[src/rtl/ruler_result_collector_pkg.sv]
// Shared definitions for the Golomb ruler result collector: sizes, FSM encoding
// and the saturating solution counter helper.
package ruler_result_collector_pkg;

    localparam int NUMPOSITIONS   = 5;
    localparam int VALUE_WIDTH    = 8;
    localparam int LEVEL_WIDTH    = 4;
    localparam int COUNT_WIDTH    = 16;
    localparam int MAXVALUE       = (1 << VALUE_WIDTH) - 1;
    localparam int MAXLEVEL       = (1 << LEVEL_WIDTH) - 1;
    localparam int RESET_POSITION = 0;
    localparam int MARKS_WIDTH    = (NUMPOSITIONS + 1) * VALUE_WIDTH;

    typedef enum logic [1:0] {
        ST_IDLE    = 2'd0,
        ST_CAPTURE = 2'd1,
        ST_PUBLISH = 2'd2,
        ST_DONE    = 2'd3
    } state_t;

    function automatic logic [COUNT_WIDTH-1:0] sat_inc(input logic [COUNT_WIDTH-1:0] v);
        return (v == '1) ? v : v + COUNT_WIDTH'(1);
    endfunction

endpackage

[src/rtl/ruler_result_collector_edge.sv]
// Leaf-ready rising-edge detector; qualifies a completion as a hit when the
// reported position is nonzero and within the current limit.
module ruler_edge_detect #(
    parameter int VALUE_WIDTH = 8
) (
    input  logic                   clock,
    input  logic                   reset,
    input  logic                   leaf_ready_i,
    input  logic                   leaf_success_i,
    input  logic [VALUE_WIDTH-1:0] leaf_val_i,
    input  logic [VALUE_WIDTH-1:0] limit_i,
    output logic                   completion_o,
    output logic                   hit_o
);

    logic ready_q;

    // Resets high so a counter already ready at reset release is not seen as an edge.
    always_ff @(posedge clock) begin
        if (reset) ready_q <= 1'b1;
        else       ready_q <= leaf_ready_i;
    end

    assign completion_o = leaf_ready_i & ~ready_q;
    assign hit_o = completion_o & leaf_success_i & (leaf_val_i <= limit_i) & (leaf_val_i != '0);

endmodule

[src/rtl/ruler_result_collector.sv]
// Records each Golomb ruler found by the leaf counter, tightens the search limit
// and stalls the search (globalready) while updating; flags exhaustion as done.
// Handshake: a leaf evaluation completes on the rising edge of leaf_ready; it is
// only acted upon in IDLE, and globalready is low whenever the FSM is not IDLE.
module ruler_result_collector
    import ruler_result_collector_pkg::*;
#(
    parameter int                     NUMPOSITIONS = ruler_result_collector_pkg::NUMPOSITIONS,
    parameter int                     VALUE_WIDTH  = ruler_result_collector_pkg::VALUE_WIDTH,
    parameter logic [VALUE_WIDTH-1:0] INIT_LIMIT   = VALUE_WIDTH'(255)
) (
    input  logic                                    clock,
    input  logic                                    reset,
    input  logic                                    leaf_ready,
    input  logic                                    leaf_success,
    input  logic [VALUE_WIDTH-1:0]                  leaf_val,
    input  logic [LEVEL_WIDTH-1:0]                  enabled,
    input  logic [(NUMPOSITIONS+1)*VALUE_WIDTH-1:0] marks_in,
    output logic                                    globalready,
    output logic [VALUE_WIDTH-1:0]                  limit,
    output logic [(NUMPOSITIONS+1)*VALUE_WIDTH-1:0] best_marks,
    output logic [VALUE_WIDTH-1:0]                  best_length,
    output logic [COUNT_WIDTH-1:0]                  solution_count,
    output logic                                    found,
    output logic                                    done,
    output state_t                                  dbg_state_o
);

    localparam int MW = (NUMPOSITIONS + 1) * VALUE_WIDTH;

    logic                   completion, hit;
    state_t                 state_q, state_d;
    logic                   gr_q, gr_d;
    logic [VALUE_WIDTH-1:0] limit_q, limit_d;
    logic [MW-1:0]          best_q, best_d;
    logic [MW-1:0]          shadow_q, shadow_d;
    logic [COUNT_WIDTH-1:0] count_q, count_d;
    logic                   found_q, found_d;
    logic                   done_q, done_d;

    ruler_edge_detect #(.VALUE_WIDTH(VALUE_WIDTH)) u_edge (
        .clock          (clock),
        .reset          (reset),
        .leaf_ready_i   (leaf_ready),
        .leaf_success_i (leaf_success),
        .leaf_val_i     (leaf_val),
        .limit_i        (limit_q),
        .completion_o   (completion),
        .hit_o          (hit)
    );

    always_comb begin
        state_d  = state_q;
        gr_d     = gr_q;
        limit_d  = limit_q;
        best_d   = best_q;
        shadow_d = shadow_q;
        count_d  = count_q;
        found_d  = found_q;
        done_d   = done_q;
        case (state_q)
            ST_IDLE: begin
                // A hit wins over exhaustion; exhaustion is re-checked after PUBLISH.
                if (hit) begin
                    shadow_d                   = marks_in;
                    shadow_d[VALUE_WIDTH-1:0]  = leaf_val;
                    gr_d                       = 1'b0;
                    state_d                    = ST_CAPTURE;
                end else if (enabled == '0 && leaf_ready) begin
                    gr_d    = 1'b0;
                    done_d  = 1'b1;
                    state_d = ST_DONE;
                end
            end
            ST_CAPTURE: begin
                best_d  = shadow_q;
                found_d = 1'b1;
                count_d = sat_inc(count_q);
                state_d = ST_PUBLISH;
            end
            ST_PUBLISH: begin
                limit_d = best_q[VALUE_WIDTH-1:0] - VALUE_WIDTH'(1);
                gr_d    = 1'b1;
                state_d = ST_IDLE;
            end
            ST_DONE: begin
                gr_d   = 1'b0;
                done_d = 1'b1;
            end
            default: state_d = ST_IDLE;
        endcase
    end

    always_ff @(posedge clock) begin
        if (reset) begin
            state_q  <= ST_IDLE;
            gr_q     <= 1'b1;
            limit_q  <= INIT_LIMIT;
            best_q   <= '0;
            shadow_q <= '0;
            count_q  <= '0;
            found_q  <= 1'b0;
            done_q   <= 1'b0;
        end else begin
            state_q  <= state_d;
            gr_q     <= gr_d;
            limit_q  <= limit_d;
            best_q   <= best_d;
            shadow_q <= shadow_d;
            count_q  <= count_d;
            found_q  <= found_d;
            done_q   <= done_d;
        end
    end

    assign globalready    = gr_q;
    assign limit          = limit_q;
    assign best_marks     = best_q;
    assign best_length    = best_q[VALUE_WIDTH-1:0];
    assign solution_count = count_q;
    assign found          = found_q;
    assign done           = done_q;
    assign dbg_state_o    = state_q;

endmodule

[config.mk]
export PLATFORM = asap7
export DESIGN_NAME = ruler_result_collector
export DESIGN_NICKNAME = d
export VERILOG_FILES = /design/src/rtl/ruler_result_collector_pkg.sv /design/src/rtl/ruler_result_collector_edge.sv /design/src/rtl/ruler_result_collector.sv
export SDC_FILE = /design/constraint.sdc
export NUM_CORES = 1
export LEC_CHECK = 0
export CAP_MARGIN = 30
export CORE_MARGIN = 0.75
export CORE_UTILIZATION = 65
export CORNER = TC
export CTS_CLUSTER_DIAMETER = 30
export DETAILED_ROUTE_END_ITERATION = 8
export DONT_BUFFER_PORTS = 1
export PLACE_DENSITY = 0.83
export SYNTH_ARGS = -nofsm -noshare
export SYNTH_HDL_FRONTEND = slang
export SYNTH_SLANG_ARGS = --single-unit
[constraint.sdc]
# times in ps, capacitances in fF
create_clock -name clock -period 695 [get_ports clock]
set_input_delay 69.5 -clock clock [delete_from_list [all_inputs] [get_ports clock]]
set_output_delay 69.5 -clock clock [all_outputs]
set_load 5 [all_outputs]
Yosys cells after proc, flatten, opt, wreduce, memory -nomap -nowiden. Cells that the tools add are included.

Register bits: 126. Input port bits: 64. Output and inout port bits: 85. Word-level logic and storage cells: 46.

Add/sub/neg operators: 2. $lt $le $gt $ge: 1. Eq/ne operators: 7. Multiplexer cells: 9. Bitwise operators: 6. Reduce and logical (&&, ||, !) cells: 12.

Operators with widths (number): 16-bit by 1-bit adder with 16-bit output, second input constant (1); 16-bit equality test, second input constant (1); 8-bit less-or-equal comparator (1); 2-bit AND reduction (4); 8-bit nonzero test (1); 8-bit by 1-bit subtractor with 8-bit output, second input constant (1); 2-bit one-hot mux with 3 select lines (1); 3-bit nonzero test (2); 1-bit AND (4); 2-bit equality test, second input constant (2); 4-bit logical NOT (1); 1-bit 2-to-1 mux (4); 2-bit 2-to-1 mux (2); 2-bit != test, second input constant (2); 3-bit != test, second input constant (1); 1-bit one-hot mux with 3 select lines (1); 3-bit AND reduction (1); 2-bit by 1-bit equality test with 1-bit output, second input constant (1); 2-bit logical NOT (1); 1-bit NOT (2); 1-bit one-hot mux with 2 select lines (1); 2-bit nonzero test (1); 1-bit logical AND (1).

Longest topological paths before layout. Gate-level depths: netlist of run 1.

Depth after elaboration: 7. Gate-level depth with buffers: 8.

Modules after synthesis. A second synthesis of run 1 with hierarchy kept.

Cells, all modules: 593. Area, all modules: 79.126 sq um.

Modules (own cells, without submodules): ruler_result_collector (times used 1, cells an instance 557, area an instance 75.437 sq um); ruler_edge_detect (times used 1, cells an instance 36, area an instance 3.689 sq um).

Worst setup path after synthesis of run 1. No wires, ideal clock.

Kind: register -> register. Start point: reg limit_q[5], in the netlist limit[5]. End point: reg shadow_q[37]. Arrival time: 282.0 ps. Required time: 674.9 ps. Slack: 392.9 ps. Stages on the path, launching flop included: 8. Path buffers: 2. Period minus slack after synthesis: 302.1 ps. Cell sequence: DFFHQNx1 > XOR2x1 > AND4x2 > OAI21x1 > BUFx3 > AOI22x1 > BUFx6f > OA211x2.

Cells in the longest elaborated chain, start to end: 4.

RTL lines: start: declaration (RTL line ruler_result_collector.sv:34) `logic [VALUE_WIDTH-1:0] limit_q, limit_d;`; start signal: assignment (RTL line ruler_result_collector.sv:107) `limit_q <= limit_d;`; 8-bit less-or-equal comparator (RTL line ruler_result_collector_edge.sv:25) `assign hit_o = completion_o & leaf_success_i & (leaf_val_i <= limit_i) & (leaf_val_i != '0);`; 1-bit AND (2 in series) (RTL line ruler_result_collector_edge.sv:25); 2-bit AND reduction (no source line); end signal: assignment (RTL line ruler_result_collector.sv:109) `shadow_q <= shadow_d;`; end: declaration (RTL line ruler_result_collector.sv:36) `logic [MW-1:0] shadow_q, shadow_d;`.

No other way between the ends. A chain may end at the register's enable or synchronous reset.

Final worst setup path of run 1.
Start point: reg limit_q[5], in the netlist limit[5]. End point: reg state_q[1], in the netlist dbg_state_o[1].

Cells in the longest elaborated chain, start to end: 5. Elaborated cells on any way between the ends: 7. Classes of those cells: 1 x order compare; 1 x eq/ne; 2 x mux; 2 x bitwise; 1 x reduce/logical.

RTL lines: 8-bit less-or-equal comparator (*) (RTL line ruler_result_collector_edge.sv:25); 1-bit AND (*) (2 in series) (RTL line ruler_result_collector_edge.sv:25); 2-bit 2-to-1 mux / 3-bit != test (equally long branches); 2-bit one-hot mux with 3 select lines / 2-bit AND reduction (equally long branches); end signal: assignment (RTL line ruler_result_collector.sv:105) `state_q <= state_d;`; end: declaration (RTL line ruler_result_collector.sv:32) `state_t state_q, state_d;`.

Mark *: on every way between the ends. The rest lies on a longest branch, timed or not.

==> results.md, run 1 <==
- Hold Vio Cnt, Final: 0
- Worst Path Required: 769 ps
- Main synth FF type: DFFHQNx1
- Synth area leader: DFFHQNx1
- Clock-pin slew on the worst setup and hold paths: 15 ps
- Top Ports: 149
- Post-CTS sizing: 0
- Final setup margin: 191 ps
- Async SR Flop Fraction: 0
- CTS Buf Count: 17
- Status: completed
- Post-layout min period: 504 ps
- GPL Wtd Cong: 0.557
- Chip Height: 13.3 um
- Final worst path period share: 0.725
- Leakage: 87.9 nW
- Mean post-synth cell area: 0.127 um2
- Area contributors post-synth: DFFHQNx1 (40%), OA211x2 (14%), AO221x1 (7.9%), INVx1 (6.2%), AO21x1 (5.1%)
- Slew @ Worst Pin: 219 ps
- Combinational share of power: 0.106
- Share of cells above drive strength 1: 0.352
- Yosys reg bits: roughly 130
- Max clock buf depth: 2
- ANT nets after route: 0
- # H-tree levels: 4
- CP Cell Sequence: XOR2x1 > AND4x2 > AND5x2 > AOI22x1 > BUFx3 > OA211x2
- Post-Place Cell Area: approximately 88 um2
- Core ar.: 137 um2
- Syn nets: 778
- Global Route Usage Sum: 0.129
- Setup TNS: 0 ps
- First-pass GRT wire length: 2920 um
- Sequential share of the synthesized area: 0.405
- CP startpoint: limit[5]
- Top-count cell post-synth: INVx1
- Min-delay worst type: primary input to flop
- Yosys cell types: 32
- GRT overflow: 0
- Via Count: 6456
- Sequential power share: 0.459
- R2r startpoint: limit[5]
- PortBufs: 0
- WL/cell: 2.39 um
- Std cell rows: 43
- Kind of critical path: flop to flop
- Reg2reg end: dbg_state_o[1]
- Post-Syn Area: slightly above 90 um2
- Area Growth Syn to Fin: 2.59%
- Starting Density: 0.664
- Ant. Diodes: 0
- Crit path buf inv count: 1
- Critical Path Stages: 6
- Largest fanout on the critical path: 49
- M4 WL: 262 um
- Die area: 177 um2
- Die Wd: 13.3 um
- Reg2Reg Setup Slack: approximately 190 ps
- Total Wirelength: 1840 um
- Max transition margin: 0.314
- Max incr delay on CP: 120 ps
- CP max-delay cell: AOI22x1
- Setup crit end kind: flop
- M3 Routed Length: just under 900 um
- Initial DRC count: 183
- Placement Setup Slack: around 210 ps
- Final Skew: 7.41 ps
- Post-route DRC: 0
- Clock share of power: 0.436
- CP Capture Point: dbg_state_o[1]
- Worst-Skew Late Latency: between 80 and 90 ps
- DRT Pass-1 Iters: 4
- Max Freq: 1.99 GHz
- Pwr dens: 5370 mW/mm2
- Cell depth of the worst flop-to-flop path: 6
- Synthesis warning total: 1
- Via density: approximately 8.4
- CTS tree: done
- Yosys top cell area share: 0.405
- Max Cap Viol: 0
- NetSw: 114 uW
- Critical path arrival: 578 ps
- Sw Ratio: 0.229
- Crit-path leading delay family: compound AO/OA/AOI/OAI gates
- Cell area after layout: 93.2 um2
- Internal power: 386 uW
- M2 WL: approximately 600 um
- CTS sink count: roughly 130
- Nature of the critical path startpoint: flop
- Largest net degree at the start of global routing: 77
- RSZ-0062 raised after global routing: no
- Final setup vio count: 0
- Setup Fix Bufs, Post-CTS: 0
- Top post-synthesis cells by count: INVx1 (128), DFFHQNx1 (126), OA211x2 (108), BUFx2 (59)
- Root Buffer Master: BUFx4
- Final Net Count: 733
- Slew Limit Fails: 0
- Gate Count Post-Synth: between 700 and 800
- Vias in the first global route: 5968
- Worst vdd ir: around 2.2 mV
- Final HPWL DP: roughly 1100 um
[power by group through the flow]
stage | registers (mW) | clock network (mW) | logic [mW]
finish | 0.229 | 0.218 | 0.0529
global route | 0.229 | 0.227 | 0.0552
CTS | 0.230 | 0.219 | 0.0529
detailed placement | 0.236 | 0 | 0.0520
global placement | 0.236 | 0 | 0.0512
floorplan | 0.235 | 0 | 0.0513
[sequential cells by signal (all words and copies together), names as in the netlist]
signal,cells
solution_count,16
globalready,1
limit,8
shadow_q,48
best_marks,48
found,1
dbg_state_o,2
done,1
u_edge.ready_q,1
[cell usage in the layout (no fill, tap or decap), drive strengths merged, types with 2 or more instances in the layout]
| cell type | instances |
|---|---|
| INV | 132 |
| DFFHQN | 126 |
| OA211 | 108 |
| AO21 | 53 |
| OR2 | 53 |
| AO221 | 49 |
| BUF | 36 |
| OR3 | 21 |
| AND3 | 12 |
| OAI21 | 11 |
| NAND2 | 11 |
| AND2 | 11 |
| OR4 | 10 |
| XNOR2 | 9 |
| OA21 | 8 |
| NOR2 | 8 |
| XOR2 | 8 |
| OR5 | 4 |
| AOI21 | 3 |
| AOI22 | 2 |
| AND4 | 2 |
[metrics by stage]
step | hold WS (ps) | power, mW | instances | utilization
final | 10.5 | 0.500 | 767 | 0.682
after global routing | 6.03 | 0.512 | 767 | 0.682
after CTS | 8.69 | 0.501 | 767 | 0.682
after detailed placement | 57.4 | 0.288 | 734 | 0.645
after global placement | 56.5 | 0.287 | 734 | 0.645
after floorplan | 54.6 | 0.286 | 714 | -
[kinds of logic (layout without fill, tap and decap cells)]
| group | count (synthesis) | after routing | share of synthesized area |
|---|---|---|---|
| DFF | 126 | 126 | 0.405 |
| buffers and inverters | 201 | 168 | 0.126 |
| adders and majority gates | 1 | 1 | 0.00145 |
| xor gates and xnor gates | 17 | 17 | 0.0308 |
| and+or+nand+nor | 133 | 133 | 0.135 |
| AOI/OAI and AO/OA | 236 | 236 | 0.302 |
[per-layer routing]
layer  up-vias  part of all wire  global-route usage
M7           -                 0                   0
M6           0                 0                   0
M5           2             0.043              0.0420
M4         112              0.14              0.0583
M3         548              0.48               0.256
M2        3422              0.33               0.275
M1        2372                 -                   -
[what timing repair did]
action / CTS / global route
hold endpoints to repair: 12 / 0
setup endpoints to repair: 0 / 0
hold buffers: 2 / 0
[worst min path at each step]
stage | start | to | slack (ps) | depth (start not counted)
2_1_floorplan | solution_count[15] | solution_count[15] | 55 | 1
3_3_place_gp | solution_count[15] | solution_count[15] | 56 | 1
3_5_place_dp | solution_count[15] | solution_count[15] | 57 | 1
4_1_cts | leaf_ready | u_edge.ready_q | 9 | 2
5_1_grt | leaf_ready | u_edge.ready_q | 6 | 2
6_report | leaf_ready | u_edge.ready_q | 10 | 2
[layout make-up]
type | instances | area, um2
Timing Repair Buffer | 9 | 0.758
Clock buffer | 27 | 4.62
Multi-Input combinational cell | 387 | 42.6
Tap cell | 86 | 2.51
Clock inverter | 4 | 0.292
Fill cell | 649 | 43.5
Sequential cell | 126 | 36.8
Inverter | 128 | 5.63
Power figures use the tool's default switching activity.
==> inputs of run 2 (changes only) <==
CORE_UTILIZATION = 63   (was 65)
PLACE_DENSITY = 0.8   (was 0.83)
clock period = 485 ps   (was 695 ps; I/O delays follow)
==> run 2 against run 1 <==
Cell area is 4.4% higher. Combinational power is 57% higher. Hold slack worse by 5.1 ps. Total power is 48% higher. Die area is 2.8% higher. Sequential share of layout area is 1.7 points lower. Largest power group unchanged.
==> results.md, run 2 (synthesized netlist as in run 1, its figures left out) <==
- Final Net Count: 784 (was 733)
- M4 Resource Use GR: 0.0572 (was 0.0583)
- GR M3 Demand/Resource: 0.236 (was 0.256)
- Post-layout min period: 369 ps (was 504 ps)
- Chip Height: 13.5 um (was 13.3 um)
- GPL Wtd Cong: 0.544 (was 0.557)
- Status: completed (unchanged)
- Die Wd: 13.5 um (was 13.3 um)
- Sw Ratio: 0.224 (was 0.229)
- Largest net degree at the start of global routing: 72 (was 77)
- NetSw: 166 uW (was 114 uW)
- Starting Density: 0.638 (was 0.664)
- Final Skew: 4.97 ps (was 7.41 ps)
- Final instance count without filler cells: 819 (was 767)
- Total Wirelength: 1830 um (was 1840 um)
- Share of cells above drive strength 1: 0.397 (was 0.352)
- M2 usage: 0.269 (was 0.275)
- CTS Buf Count: 17 (unchanged)
- CP startpoint: limit[5] (unchanged)
- Internal power: 573 uW (was 386 uW)
- Leakage: 92.6 nW (was 87.9 nW)
- Post-layout util: 0.683 (was 0.682)
- Reg2Reg Setup Slack: 116 ps (was 191 ps)
- Post-Place Cell Area: 88.7 um2 (was 88.1 um2)
- Hold_buf cts: 5 (was 2)
- Clock-pin slew on the worst setup and hold paths: 14 ps (was 15 ps)
- Ant. Diodes: 0 (unchanged)
- Setup TNS: 0 ps (unchanged)
- R2r startpoint: limit[5] (unchanged)
- M4 WL: 278 um (was 262 um)
- Setup crit end kind: flop (unchanged)
- Max transition margin: 0.315 (was 0.314)
- CTS sink count: 126 (unchanged)
- First-pass GRT wire length: 2820 um (was 2920 um)
- # H-tree levels: 4 (unchanged)
- Worst Path Required: 553 ps (was 769 ps)
- GRT overflow: 0 (unchanged)
- Core ar.: 142 um2 (was 137 um2)
- Largest fanout on the critical path: 32 (was 49)
- Vias in the first global route: 5827 (was 5968)
- RSZ-0062 raised after global routing: no (unchanged)
- CTS tree: done (unchanged)
- Cell area after layout: 97.3 um2 (was 93.2 um2)
- CP Cell Sequence: XOR2x1 > AND4x2 > AND5x2 > BUFx3 > AO221x1 > OA211x2 (was XOR2x1 > AND4x2 > AND5x2 > AOI22x1 > BUFx3 > OA211x2)
- Final setup margin: 116 ps (was 191 ps)
- Hold Vio Cnt, Final: 0 (unchanged)
- CP max-delay cell: AND5x2 (was AOI22x1)
- Commonest non-fill, non-tap cells in the layout: INVx1 (126), DFFHQNx1 (125), OA211x2 (108), AO21x1 (53), OR2x2 (53) (unchanged)
- Setup Fix Bufs, Post-CTS: 0 (unchanged)
- Slew @ Worst Pin: 219 ps (about the same)
- Placed insts: 742 (was 734)
- Die area: 182 um2 (was 177 um2)
- Nature of the critical path startpoint: flop (unchanged)
- ANT nets after route: 0 (unchanged)
- Crit-path leading delay family: simple AND/OR/NAND/NOR gates (was compound AO/OA/AOI/OAI gates)
- Via density: 8.12 (was 8.42)
- Reg2reg end: shadow_q[45] (was dbg_state_o[1])
- Global Route Usage Sum: 0.123 (was 0.129)
- CP Capture Point: shadow_q[45] (was dbg_state_o[1])
- Std cell rows: 44 (was 43)
- Clock share of power: 0.444 (was 0.436)
- Max incr delay on CP: 76 ps (was 120 ps)
- Final worst path period share: 0.760 (was 0.725)
- Final setup vio count: 0 (unchanged)
- Crit path buf inv count: 1 (unchanged)
- Critical Path Stages: 6 (unchanged)
- M3 Routed Length: 868 um (was 889 um)
- Slew Limit Fails: 0 (unchanged)
- Initial DRC count: 195 (was 183)
- Final HPWL DP: 1150 um (was 1140 um)
- Max Cap Viol: 0 (unchanged)
- Root Buffer Master: BUFx4 (unchanged)
- Most common cell after layout, fill and taps aside: INVx1 (unchanged)
- Sequential power share: 0.444 (was 0.459)
- Pwr dens: 7600 mW/mm2 (was 5370 mW/mm2)
- Via Count: 6653 (was 6456)
- Area Growth Syn to Fin: 7.15% (was 2.59%)
- Gr busiest metal: M2 (unchanged)
- Worst-Skew Late Latency: 83 ps (was 85 ps)
- Max Freq: 2.71 GHz (was 1.99 GHz)
- Combinational share of power: 0.112 (was 0.106)
- Max clock buf depth: 2 (unchanged)
- M2 WL: 608 um (was 605 um)
- PortBufs: 0 (unchanged)
- Min-delay worst type: primary input to flop (unchanged)
- Critical path arrival: 437 ps (was 578 ps)
- Post-CTS sizing: 0 (unchanged)
- Top Ports: 149 (unchanged)
- Kind of critical path: flop to flop (unchanged)
- WL/cell: 2.24 um (was 2.39 um)
- Cell depth of the worst flop-to-flop path: 6 (unchanged)
- Worst vdd ir: 2.70 mV (was 2.20 mV)
- DRT Pass-1 Iters: 4 (unchanged)
- Post-route DRC: 0 (unchanged)
- Placement Setup Slack: 123 ps (was 210 ps)
[run 2: cell type report]
cell class / instances / area (um2)
clock buffers: 28 / 5.04
clock inverters: 2 / 0.146
fillers: 674 / 45.1
inverters: 128 / 5.63
multi-input cells: 387 / 42.6
flip-flops and latches: 126 / 36.8
well taps: 88 / 2.57
repair buffers: 60 / 4.56
[run 2: how the worst min path moves through the flow]
stage                             startpoint                  to  slack [ps]  cells after the start
final                           marks_in[24]        shadow_q[24]           5                      2
after global routing            marks_in[33]        shadow_q[33]         0.1                      2
after CTS                       marks_in[38]        shadow_q[38]         0.8                      2
after detailed placement               reset   solution_count[2]          45                      1
after global placement                 reset   solution_count[2]          45                      1
after floorplan           solution_count[15]  solution_count[15]          55                      1
[run 2: worst register-to-register path: cells and delay by family (launching register included)]
| family | cells | stage delay [ps] |
|---|---|---|
| simple gates | 2 | 121 |
| flops | 1 | 75 |
| compound gates | 2 | 67 |
| buf+inv | 1 | 61 |
| xor+xnor | 1 | 31 |
[run 2: per-layer routing]
layer / vias to the layer above / share of wire
M5: 0 / 0.041
M6: 0 / 0
M1: 2472 / -
M4: 110 / 0.15
M3: 595 / 0.47
M7: - / 0
M2: 3476 / 0.33
[run 2: through the flow]
stage	hold WS [ps]	total power [mW]
2_1_floorplan	54.6	0.410
3_3_place_gp	45.3	0.412
3_5_place_dp	45.4	0.413
4_1_cts	0.837	0.735
5_1_grt	0.141	0.754
6_report	5.35	0.739
[run 2: power by group through the flow]
| stage | Combinational, mW | Sequential [mW] | Clock [mW] |
|---|---|---|---|
| detailed placement | 0.0752 | 0.337 | 0 |
| finish | 0.0829 | 0.328 | 0.328 |
| global route | 0.0864 | 0.328 | 0.340 |
| CTS | 0.0767 | 0.329 | 0.329 |
| global placement | 0.0743 | 0.337 | 0 |
| floorplan | 0.0735 | 0.337 | 0 |
==> inputs of run 3 (changes only) <==
CORE_UTILIZATION = 57   (was 63)
PLACE_DENSITY = 0.77   (was 0.8)
clock period = 320 ps   (was 485 ps; I/O delays follow)
==> run 3 against run 2 <==
Total power rose by 54%. Sequential cell count did not move. Maximum frequency rose by 22%. Sequential share of layout area fell by 2.0 points. Clock skew rose by 0.29 ps. Non-clock buffer count rose by 60. Critical path depth did not move. Combinational power rose by 66%. Global-route usage fell by 0.38 points.
==> results.md, run 3 (synthesized netlist as in run 1, its figures left out) <==
- Status: completed (unchanged)
- Vias in the first global route: 6234 (was 5827)
- Worst-Skew Late Latency: 83 ps (about the same)
- Crit-path most repeated cell: OA211x2
- Final HPWL DP: 1250 um (was 1150 um)
- CTS sink count: 126 (unchanged)
- Setup TNS: 0 ps (unchanged)
- Fill cell total of the finished layout: 734 (was 674)
- Slew @ Worst Pin: 125 ps (was 219 ps)
- Hold WS: 4.33 ps (was 5.35 ps)
- Area Growth Syn to Fin: 13.1% (was 7.15%)
- Initial DRC count: 249 (was 195)
- CTS tree: done (unchanged)
- Placement Setup Slack: 23.2 ps (was 123 ps)
- Hold Vio Cnt, Final: 0 (unchanged)
- Chip Height: 14.1 um (was 13.5 um)
- Via density: 7.80 (was 8.12)
- Commonest non-fill, non-tap cells in the layout: INVx1 (126), DFFHQNx1 (125), OA211x2 (108), BUFx2 (89) (was INVx1 (126), DFFHQNx1 (125), OA211x2 (108), AO21x1 (53), OR2x2 (53))
- Most common cell after layout, fill and taps aside: INVx1 (unchanged)
- Die Wd: 14.1 um (was 13.5 um)
- Reg2reg end: shadow_q[27] (was shadow_q[45])
- Max Cap Viol: 0 (unchanged)
- Cell depth of the worst flop-to-flop path: 6 (unchanged)
- GRT overflow: 0 (unchanged)
- Post-Place Cell Area: 91.3 um2 (was 88.7 um2)
- Seq. cell area: 36.8 um2 (unchanged)
- Area of the multi-input gates: 42.6 um2 (unchanged)
- Clock-pin slew on the worst setup and hold paths: 13 ps (was 14 ps)
- # H-tree levels: 4 (unchanged)
- Worst vdd ir: 3.72 mV (was 2.70 mV)
- Worst Hold Depth: 3 (was 2)
- CP max-delay cell: DFFHQNx1 (was AND5x2)
- R2r startpoint: limit[3] (was limit[5])
- Ant. Diodes: 0 (unchanged)
- Final worst path period share: 0.946 (was 0.760)
- Final setup margin: 17.3 ps (was 116 ps)
- Post-route DRC: 0 (unchanged)
- Final Net Count: 844 (was 784)
- Via Count: 6903 (was 6653)
- Kind of critical path: flop to flop (unchanged)
- HP Start: leaf_val[2] (was marks_in[24])
- Max clock buf depth: 2 (unchanged)
- Largest net degree at the start of global routing: 82 (was 72)
- RSZ-0062 raised after global routing: no (unchanged)
- Nature of the critical path startpoint: flop (unchanged)
- Largest fanout on the critical path: 30 (was 32)
- Pwr dens: 11100 mW/mm2 (was 7600 mW/mm2)
- PortBufs: 0 (unchanged)
- Min-delay worst type: primary input to flop (unchanged)
- Std cell rows: 46 (was 44)
- Share of cells above drive strength 1: 0.444 (was 0.397)
- Max transition margin: 0.610 (was 0.315)
- First-pass GRT wire length: 3010 um (was 2820 um)
- Worst Hold Path EP: shadow_q[2] (was shadow_q[24])
- Post-layout util: 0.657 (was 0.683)
- WL/cell: 2.21 um (was 2.24 um)
- Critical path arrival: 377 ps (was 437 ps)
- GPL Wtd Cong: 0.566 (was 0.544)
- Setup crit end kind: flop (unchanged)
- Total Wirelength: 1950 um (was 1830 um)
- Die area: 199 um2 (was 182 um2)
- Cell area after layout: 103 um2 (was 97.3 um2)
- Final setup vio count: 0 (unchanged)
- ANT nets after route: 0 (unchanged)
- CTS Buf Count: 17 (unchanged)
- Core ar.: 156 um2 (was 142 um2)
- Final Skew: 5.26 ps (was 4.97 ps)
- CP Cell Sequence: XOR2x2 > OA211x2 > OAI21x1 > AOI22x1 > BUFx6f > OA211x2 (was XOR2x1 > AND4x2 > AND5x2 > BUFx3 > AO221x1 > OA211x2)
- Reg2Reg Setup Slack: 17 ps (was 116 ps)
- Global Route Usage Sum: 0.119 (was 0.123)
- Root Buffer Master: BUFx4 (unchanged)
- Post-layout min period: 303 ps (was 369 ps)
- Worst Path Required: 394 ps (was 553 ps)
- DRT Pass-1 Iters: 5 (was 4)
- Max Freq: 3.30 GHz (was 2.71 GHz)
- Setup Fix Bufs, Post-CTS: 0 (unchanged)
- Leakage: 101 nW (was 92.6 nW)
- Top Ports: 149 (unchanged)
- Slew Limit Fails: 0 (unchanged)
- Starting Density: 0.581 (was 0.638)
- Max incr delay on CP: 69 ps (was 76 ps)
run 3: cell types whose count changed in the layout (fill, tap and decap cells not counted):
cell,previous run,this run
BUFx4f,5,4
INVx3,2,3
BUFx3,13,28
BUFx10,21,19
BUFx24,0,1
BUFx2,48,89
BUFx6f,0,7
run 3: how the worst max path moves through the flow:
stage	startpoint	cells past startpoint	end	slack, ps
finish	limit[3]	6	shadow_q[27]	17
global placement	limit[3]	6	shadow_q[17]	26
detailed placement	limit[3]	6	shadow_q[27]	23
CTS	limit[6]	7	shadow_q[36]	25
floorplan	limit[5]	7	shadow_q[37]	18
global route	limit[3]	6	shadow_q[28]	10
run 3: routing by layer:
| layer | vias up | wire (um) | GRT usage |
|---|---|---|---|
| M7 | - | 0 | 0 |
| M6 | 0 | 0 | 0 |
| M5 | 0 | 69 | 0.0355 |
| M4 | 114 | 297 | 0.0463 |
| M3 | 626 | 948 | 0.235 |
| M2 | 3567 | 638 | 0.267 |
| M1 | 2596 | - | - |
run 3: layout make-up:
| cell class | instances | share of cell area |
|---|---|---|
| tap | 92 | 0.0261 |
| timing repair buffer | 120 | 0.0954 |
| sequential | 126 | 0.358 |
| clock buffer | 29 | 0.0491 |
| clock inverter | 3 | 0.00213 |
| multi-input combinational | 387 | 0.415 |
| inverter | 128 | 0.0548 |
run 3: repair_timing:
action | CTS | global route
hold endpoints to repair | 62 | 29
gates resized for setup | 0 | 0
hold buffers | 55 | 29
run 3: critical path: cells and delay by family (launching register included):
| kind | cells | cell delay (ps) |
|---|---|---|
| compound gates | 4 | 142 |
| xor+xnor | 1 | 40 |
| flops | 1 | 69 |
| buf+inv | 1 | 32 |
run 3: metrics by stage:
stage | cells | total power, mW
4_1_cts | 856 | 1.13
2_1_floorplan | 714 | 0.622
6_report | 885 | 1.14
5_1_grt | 885 | 1.16
3_3_place_gp | 769 | 0.628
3_5_place_dp | 769 | 0.629
run 3: where the power goes:
group / switching [mW] / internal, mW
logic: 0.0680 / 0.0699
registers: 0.00572 / 0.491
clock network: 0.185 / 0.316
total: 0.258 / 0.877
